File: src/rtl/askfsk_tx_core.sv
// ASK/FSK transmit core: MSB-first serializer, phase-continuous triangle DDS,
// per-bit modulation shaping and a glitch-free PWM output stage.
module askfsk_tx_core #(
    parameter int MSG_W   = 8,
    parameter int PHASE_W = 16,
    parameter int AMP_W   = 9,
    parameter int BAUD_W  = 16
) (
    input  logic               clk,
    input  logic               rst,
    input  logic               send,
    input  logic [MSG_W-1:0]   msg,
    input  logic [1:0]         mode,
    input  logic [BAUD_W-1:0]  baud_div,
    input  logic [PHASE_W-1:0] fword_one,
    input  logic [PHASE_W-1:0] fword_zero,
    output logic               busy,
    output logic               done,
    output logic               ser_bit,
    output logic [AMP_W-1:0]   sample,
    output logic               pwm_out
);

    localparam int IDX_W = $clog2(MSG_W);

    typedef enum logic {IDLE, DATA} state_t;

    state_t             state;
    logic [MSG_W-1:0]   shreg;
    logic [BAUD_W-1:0]  baud_q;
    logic [BAUD_W-1:0]  baud_cnt;
    logic [IDX_W-1:0]   bit_idx;
    logic [PHASE_W-1:0] phase;
    logic [PHASE_W-1:0] inc;
    logic [AMP_W-1:0]   t;
    logic [AMP_W-1:0]   tri_val;
    logic [AMP_W-1:0]   pwm_cnt;
    logic [AMP_W-1:0]   duty;

    // FSK only swaps the increment for 0 bits; every other mode runs on fword_one
    always_comb begin
        inc = fword_one;
        if (mode == 2'b01 && !ser_bit)
            inc = fword_zero;
    end

    always_comb begin
        t       = phase[PHASE_W-2 -: AMP_W];
        tri_val = phase[PHASE_W-1] ? ~t : t;
    end

    always_ff @(posedge clk or negedge rst) begin
        if (!rst) begin
            state    <= IDLE;
            busy     <= 1'b0;
            done     <= 1'b0;
            ser_bit  <= 1'b0;
            shreg    <= '0;
            baud_q   <= '0;
            baud_cnt <= '0;
            bit_idx  <= '0;
            phase    <= '0;
        end else begin
            done <= 1'b0;
            case (state)
                IDLE: begin
                    if (send) begin
                        state    <= DATA;
                        busy     <= 1'b1;
                        shreg    <= msg;
                        ser_bit  <= msg[MSG_W-1];
                        baud_q   <= baud_div;
                        baud_cnt <= '0;
                        bit_idx  <= IDX_W'(MSG_W - 1);
                        phase    <= '0;
                    end
                end
                DATA: begin
                    // phase runs straight through bit boundaries
                    phase <= phase + inc;
                    if (baud_cnt == baud_q) begin
                        baud_cnt <= '0;
                        if (bit_idx == '0) begin
                            state   <= IDLE;
                            busy    <= 1'b0;
                            done    <= 1'b1;
                            ser_bit <= 1'b0;
                        end else begin
                            bit_idx <= bit_idx - IDX_W'(1);
                            shreg   <= shreg << 1;
                            ser_bit <= shreg[MSG_W-2];
                        end
                    end else begin
                        baud_cnt <= baud_cnt + BAUD_W'(1);
                    end
                end
                default: state <= IDLE;
            endcase
        end
    end

    always_ff @(posedge clk or negedge rst) begin
        if (!rst) begin
            sample <= '0;
        end else if (!busy) begin
            sample <= '0;
        end else begin
            case (mode)
                2'b00:   sample <= ser_bit ? tri_val : '0;
                2'b10:   sample <= ser_bit ? tri_val : (tri_val >> 1);
                default: sample <= tri_val;
            endcase
        end
    end

    // duty reloads only at the period boundary so a period never changes shape
    always_ff @(posedge clk or negedge rst) begin
        if (!rst) begin
            pwm_cnt <= '0;
            duty    <= '0;
            pwm_out <= 1'b0;
        end else begin
            pwm_cnt <= pwm_cnt + AMP_W'(1);
            if (&pwm_cnt)
                duty <= sample;
            pwm_out <= (pwm_cnt < duty);
        end
    end

endmodule

File: config.mk
export PLATFORM = asap7
export DESIGN_NAME = askfsk_tx_core
export DESIGN_NICKNAME = d
export VERILOG_FILES = /design/src/rtl/askfsk_tx_core.sv
export SDC_FILE = /design/constraint.sdc
export NUM_CORES = 1
export LEC_CHECK = 0
export BUFFER_PORTS_ARGS = -buffer_cell BUFx2_ASAP7_75t_R
export CORE_MARGIN = 2
export CORE_UTILIZATION = 29
export CORNER = TC
export CTS_CLUSTER_DIAMETER = 20
export DETAILED_ROUTE_END_ITERATION = 16
export GPL_TIMING_DRIVEN = 0
export PLACE_DENSITY = 0.51
export SYNTH_ARGS = -nofsm -noshare
export SYNTH_HDL_FRONTEND = slang
export SYNTH_SLANG_ARGS = --single-unit
File: constraint.sdc
# times in ps, capacitances in fF
create_clock -name clk -period 1330 [get_ports clk]
set_clock_uncertainty 10 [all_clocks]
set_input_delay 332.5 -clock clk [delete_from_list [all_inputs] [get_ports clk]]
set_output_delay 332.5 -clock clk [all_outputs]
set_load 0.5 [all_outputs]
==> results of run 1 <==
## synth_stat cells (all sizes together) (2+ instances only)
cell       instances
DFFASRHQN         90
INV               71
AO21              52
OA21              43
OR3               42
NOR2              37
OA211             36
BUF               35
OAI21             32
XNOR2             28
NAND2             26
AND3              23
OR2               21
AND2              17
AND4              17
OR4               13
AO221             12
AOI21             12
AO22              11
MAJ               11
XOR2               8
NOR3               7
AO32               5
AND5               3
OR5                3
AO31               2
OA221              2
OA22               2
OAI22              2
## kinds of logic after synthesis
family	synth area share, %
xor gates and xnor gates	6.298
buffers and inverters	6.441
and+or+nand+nor	21.55
other	0.04771
AOI/OAI and AO/OA	26.65
adders and majority gates	1.797
DFF	37.21
## layer usage
| layer | GRT usage (%) | vias up | share of wire [%] |
|---|---|---|---|
| M5 | 1.412 | 0 | 2.4 |
| M2 | 13.05 | 3917 | 42 |
| M6 | 0 | 0 | 0 |
| M3 | 11.09 | 273 | 48 |
| M4 | 1.747 | 56 | 6.6 |
| M7 | 0 | - | 0 |
| M1 | - | 2645 | - |
## sequential cells by signal, indices dropped and copies added (netlist names)
name      flops
ser_bit       1
done          1
bit_idx       3
state         1
baud_q       16
pwm_out       1
shreg         7
pwm_cnt       9
duty          9
busy          1
baud_cnt     16
phase        16
sample        9
## stage by stage
step | utilization, % | cells
6_report | 34.59 | 981
5_1_grt | 34.59 | 981
4_1_cts | 34.59 | 981
3_5_place_dp | 33.93 | 965
3_3_place_gp | 33.68 | 963
2_1_floorplan | - | 760
## power breakdown
part	switching [mW]	internal [mW]	leakage, nW
clock network	0.0328	0.0157	1.98
logic	0.0689	0.0776	65.0
registers	0.0118	0.0797	15.8
## how the worst max path moves through the flow
stage / end / slack [ps]
6_report: phase[14]$_DFFE_PN0P_ / 643
5_1_grt: phase[14]$_DFFE_PN0P_ / 635
4_1_cts: phase[14]$_DFFE_PN0P_ / 646
3_5_place_dp: phase[14]$_DFFE_PN0P_ / 574
3_3_place_gp: phase[14]$_DFFE_PN0P_ / 574
2_1_floorplan: phase[14]$_DFFE_PN0P_ / 640
## area by class of cell
| class | instances | area [um2] |
|---|---|---|
| inverters | 71 | 3.106 |
| clock inverters | 7 | 1.152 |
| repair buffers | 75 | 6.094 |
| tie cells | 90 | 3.937 |
| clock buffers | 9 | 0.9185 |
| well taps | 130 | 3.791 |
| flip-flops and latches | 90 | 34.12 |
| multi-input cells | 474 | 51.61 |
| fillers | 1581 | 203.3 |
| plain buffers | 35 | 2.799 |
## critical path, delay by kind of cell
family / cells / cell delay [ps]
buffers and inverters: 3 / 96
AO/OA/AOI/OAI: 7 / 225
AND/OR/NAND/NOR: 2 / 27
adder cells (fa/ha/maj): 1 / 40
==> metrics.yaml, run 1 <==
logic_synthesis:
  netlist_top_cells_area: "DFFASRHQNx1 (37%), AO21x1 (5.0%), XNOR2x2 (4.9%)"
  synth_area_um2: 91.68
  yosysWarnings: 1
  ys_types: 44
  synth.top_cell.area_share_pct: 37.21
  synth.avg_cell_area_um2: 0.1366
  ys_async_sr_fraction_pct: 100.0
  syn_inst: 671
  yosysSeqAreaShare_pct: 37.21
  yosys.area.top_type: "DFFASRHQNx1"
  ys.flop_type: "DFFASRHQNx1"
  synth_seq_cells: 90
route:
  wl_m3_mm: 1.077
  wl_m2_um: 941
  vias: 6891
  viasPerCell: 7.024
  wire_per_inst_um: 2.264
  drc: 0
  ant_nets: 0
  drt_iter0_drc: 194
  dr.pass1.iters: 4
  dr_wl_m4_um: 147
  routed_wl_mm: 2.221
place:
  port_buffers: 73
  dpl_cell_area_um2: 105.5
  place_ws_ps: 574.3
  dp_hpwl_mm: 1.733
  routabilityCongestion: 0.5521
setup_path:
  worstPathArrival_ps: 726
  end_kind: "flop"
  worstSetupPathType: "in -> reg"
  reg2reg_slack_ps: 864
  path_max_fanout: 10
  crit_required_ps: 1369
  crit_path_max_incr_delay_ps: 45
  rr_worst_depth: 13
  worstPathCellList: "BUFx2 > INVx1 > BUFx2 > AO211x2 > NAND2x1 > FAx1 > AO31x2 > AO22x1 > AOI21x1 > AO221x1 > OA211x2 > NOR3x1 > AO221x1"
  cp-startpoint: "mode[1]"
  worst_setup_path_start_kind: "input pin"
  regToRegEndpoint: "phase[14]$_DFFE_PN0P_"
  cp_slowest_cell: "BUFx2"
  rr_startpoint: "ser_bit$_DFFE_PN0P_"
sta:
  maxSlewViolCount: 0
  maxSlewHeadroom_pct: 64.61
  worst_pin_slew_ps: 113.3
  finalHoldViolCount: 0
  period_share_pct: 51.68
  setup_viol: 0
  layout_min_cycle_time_ps: 687.4
  fmax_mhz: 1455
  tns_ps: 0
  hold-worst-slack_ps: 45.99
  worst_slack_ps: 642.6
  rsz0062_at_grt: "no"
die:
  coreArea_um2: 310.8
  rows: 65
  die_area_um2: 474.4
  die_height_um: 21.78
  start_util_pct: 29.49
  num_io_pins: 74
  die_w_um: 21.78
cells_and_area:
  n_antenna_cell: 0
  final_cell_mix: "BUFx2 (102), DFFASRHQNx1 (90), TIEHIx1 (90)"
  layout-drive-gt1-share_pct: 35.49
  stdcell_area_um2: 107.5
  nNetsFinal: 908
  area_delta_synth_final_pct: 17.29
  mostFrequentLayoutCell: "BUFx2"
clock_network:
  cts_setup_buffers: 0
  path_clk_slew_ps: 34
  holdBufCountCts: 0
  htree_levels: 3
  cts-root-buf: "BUFx4"
  cts_resized: 0
  cts.sinks: 90
  cts_tree: "built"
  cts_buffers: 9
  clockBufferDepth: 2
  clock_latency_ps: 71
global_routing:
  grt_pass1_wl_mm: 3.427
  grt_overflow: 0
  grt_pass1_vias: 6248
  grt_usage_pct: 5.620
  grt_max_degree: 43
power:
  p_leak_nw: 82.73
  finalPower_mw: 0.2867
  power_density_mw_per_mm2: 2666
  ir_worst_vdd_uv: 744.4
hold_path:
  hold_path_depth: 1
  hp-start: "shreg[5]$_DFFE_PN0P_"
  holdPathEnd: "shreg[5]$_DFFE_PN0P_"
  worstHoldPathType: "reg -> reg"
outcome:
  outcome: "complete, no violations"
flow_run:
  drv_cap: 0
Note: power is estimated with default switching activity, not from simulation.
==> inputs of run 2 (changes only) <==
--- a/config.mk
+++ b/config.mk
@@ -5,6 +5,7 @@
 export SDC_FILE = /design/constraint.sdc
 export NUM_CORES = 1
 export LEC_CHECK = 0
+export ABC_AREA = 1
 export BUFFER_PORTS_ARGS = -buffer_cell BUFx2_ASAP7_75t_R
 export CORE_MARGIN = 2
 export CORE_UTILIZATION = 29
@@ -12,7 +13,7 @@
 export CTS_CLUSTER_DIAMETER = 20
 export DETAILED_ROUTE_END_ITERATION = 16
 export GPL_TIMING_DRIVEN = 0
-export PLACE_DENSITY = 0.51
+export PLACE_DENSITY = 0.53
 export SYNTH_ARGS = -nofsm -noshare
 export SYNTH_HDL_FRONTEND = slang
 export SYNTH_SLANG_ARGS = --single-unit
==> constraint.sdc (replaced) <==
# times in ps, capacitances in fF
create_clock -name clk -period 550 [get_ports clk]
set_clock_uncertainty 10 [all_clocks]
set_input_delay 137.5 -clock clk [delete_from_list [all_inputs] [get_ports clk]]
set_output_delay 137.5 -clock clk [all_outputs]
set_load 0.5 [all_outputs]
==> metrics.yaml, run 2 <==
global_routing:
  grt_overflow: 0  # unchanged
  use_m4_pct: 1.365  # -0.38 points
  grt_pass1_wl_mm: 3.188  # -7.0%
  grt_max_degree: 44  # +2.3%
  grt_util_m2_pct: 11.31  # -1.7 points
  grt_usage_pct: 4.985  # -0.64 points
  top_usage_layer: "M2"
  use_m3_pct: 9.748  # -1.3 points
  grt_pass1_vias: 6116  # -2.1%
route:
  routed_wl_mm: 2.021  # -9.0%
  viasPerCell: 6.178  # -12%
  ant_nets: 0  # unchanged
  wire_per_inst_um: 1.907  # -16%
  drt_iter0_drc: 99  # -49%
  dr.pass1.iters: 4  # unchanged
  vias: 6549  # -5.0%
  drc: 0  # unchanged
cells_and_area:
  layout-drive-gt1-share_pct: 24.08  # -11 points
  biggestRegsByFlops: "baud_cnt (16), baud_q (16), phase (16)"
  n_antenna_cell: 0  # unchanged
  nNetsFinal: 983  # +8.3%
  final_cell_mix: "INVx1 (117), NOR2x1 (91), DFFASRHQNx1 (90), TIEHIx1 (90), BUFx2 (87)"
  fill_cells: 1703  # +7.7%
  area_delta_synth_final_pct: 16.28
  register_area_um2: 34.12  # unchanged
  mostFrequentLayoutCell: "INVx1"
  multi_input_area_um2: 54.92  # +6.4%
  finalNonFillerCells: 1060  # +8.1%
setup_path:
  end_kind: "flop"
  worstPathArrival_ps: 463  # -263 ps
  path_max_fanout: 10  # unchanged
  worst_setup_path_start_kind: "flop"
  crit_required_ps: 590  # -779 ps
  worstSetupPathType: "reg -> reg"
sta:
  fmax_mhz: 2366
  worst_pin_slew_ps: 116.2  # +2.906 ps
  rsz0062_at_grt: "no"
  tns_ps: 0  # unchanged
  layout_min_cycle_time_ps: 422.6
  maxSlewHeadroom_pct: 63.70  # -0.91 points
  setup_viol: 0  # unchanged
  period_share_pct: 76.84
  maxSlewViolCount: 0  # unchanged
  finalHoldViolCount: 0  # unchanged
clock_network:
  cts_resized: 0  # unchanged
  cts_buffers: 9  # unchanged
  htree_levels: 3  # unchanged
  cts.sinks: 90  # unchanged
  cts_setup_buffers: 0  # unchanged
  clock_latency_ps: 68  # -2 ps
  cts_tree: "built"
  holdBufCountCts: 0  # unchanged
  cts-root-buf: "BUFx4"
  clockBufferDepth: 2  # unchanged
  path_clk_slew_ps: 28  # -6 ps
logic_synthesis:
  syn_inst: 746  # +11%
  ys.flop_type: "DFFASRHQNx1"
  ys_types: 33  # -25%
  synth_area_um2: 97.02  # +5.8%
  ys_async_sr_fraction_pct: 100.0  # unchanged
  synth.top_cell.area_share_pct: 35.17  # -2.0 points
  yosysMostFrequentCell: "INVx1"
  yosysWarnings: 1  # unchanged
  yosysSeqAreaShare_pct: 35.17  # -2.0 points
  netlist_top_cells_area: "DFFASRHQNx1 (35%), OAI21x1 (8.8%), NOR2x1 (8.2%)"
  synthTopCellsByCount: "INVx1 (117), NOR2x1 (91), DFFASRHQNx1 (90), NAND2x1 (75), OAI21x1 (73)"
  synth_seq_cells: 90  # unchanged
  synth.avg_cell_area_um2: 0.1300  # -4.8%
  yosys.area.top_type: "DFFASRHQNx1"
power:
  ir_worst_vdd_uv: 1955  # +160%
  power_density_mw_per_mm2: 8020  # +200%
  finalPower_mw: 0.9047  # +220%
  p_leak_nw: 76.37  # -7.7%
place:
  port_buffers: 73  # unchanged
  routabilityCongestion: 0.5456  # -1.2%
  dp_hpwl_mm: 1.675  # -3.3%
  dp.cells: 1044  # +8.2%
die:
  die_w_um: 22.29  # +2.3%
  num_io_pins: 74  # unchanged
  die_area_um2: 496.8  # +4.7%
  coreArea_um2: 329.2  # +5.9%
  die_height_um: 22.29  # +2.3%
  start_util_pct: 29.47  # about the same
  rows: 67  # +3.1%
hold_path:
  worstHoldPathType: "reg -> reg"
flow_run:
  drv_cap: 0  # unchanged
outcome:
  outcome: "complete, no violations"
[run 2: cell count changes in the layout (fill, tap and decap cells not counted), sizes merged, moves of 17 or more]
cell / previous run / this run
AND4: 17 / 0
AOI21: 12 / 40
INV: 76 / 124
NAND2: 26 / 78
NOR2: 37 / 97
OA21: 43 / 8
OA211: 36 / 2
OAI21: 32 / 73
OR2: 21 / 4
OR3: 42 / 4
XNOR2: 28 / 8
XOR2: 8 / 36
[run 2: path summary, 6_finish.rpt]
path                                      startpoint                    end  slack [ps]  cells past startpoint
worst max-delay path             ser_bit$_DFFE_PN0P_  phase[12]$_DFFE_PN0P_         127                     13
worst min-delay path            phase[1]$_DFFE_PN0P_   phase[1]$_DFFE_PN0P_          45                      1
worst max register to register   ser_bit$_DFFE_PN0P_  phase[12]$_DFFE_PN0P_         127                     13
worst min register to register  phase[1]$_DFFE_PN0P_   phase[1]$_DFFE_PN0P_          45                      1
max in group asynchronous                        rst    sample[0]$_DFF_PN0_         379                      2
min in group asynchronous                        rst  baud_q[7]$_DFFE_PN0P_          58                      1
[run 2: final cells by class]
class | instances | share of cell area (%)
well taps | 134 | 3.464
clock inverters | 6 | 0.7109
flip-flops and latches | 90 | 30.24
repair buffers | 75 | 5.403
plain buffers | 25 | 2.391
inverters | 119 | 4.640
clock buffers | 10 | 0.9694
tie cells | 90 | 3.490
multi-input cells | 511 | 48.69
[run 2: metal layers]
metal | routed length, um | up-vias | part of all wire [%]
M1 | - | 2638 | -
M2 | 846 | 3647 | 42
M3 | 971 | 204 | 48
M4 | 119 | 60 | 5.9
M5 | 85 | 0 | 4.2
M6 | 0 | 0 | 0
M7 | 0 | - | 0
[run 2: where the power goes]
part           switching (mW)  total, mW  internal (mW)
Sequential             0.0400      0.269          0.229
Clock                  0.0745      0.117         0.0423
Combinational           0.268      0.519          0.251
Total                   0.382      0.905          0.522
[run 2: through the flow]
step	util [%]	setup WS, ps	instance area (um2)	hold WS (ps)
after global placement	33.46	56.33	110.1	46.21
after global routing	34.27	109.4	112.8	47.05
after CTS	34.27	126.5	112.8	45.29
after detailed placement	33.69	57.09	110.9	46.41
final	34.27	127.4	112.8	45.33
after floorplan	-	116.6	100.9	44.20
[run 2: cell families after synthesis]
logic type	count (synthesis)	synth area share, %
DFF	90	35.17
other	1	0.04509
adders and majority gates	5	0.7514
AOI/OAI and AO/OA	209	23.50
xor gates and xnor gates	44	7.274
buffers and inverters	144	8.176
and+or+nand+nor	253	25.08
[run 2: worst max-delay path, cell delays in order, from the launching register on]
cell and delay (ps):
DFFASRHQNx1 82, NAND2x2 35, BUFx12f 28, BUFx4f 32
OAI21x1 18, AND2x2 27, FAx1 23, INVx1 24
NAND2x1 23, AOI21x1 21, NAND3x1 21, NAND2x1 16
AND2x2 24, OAI21x1 11
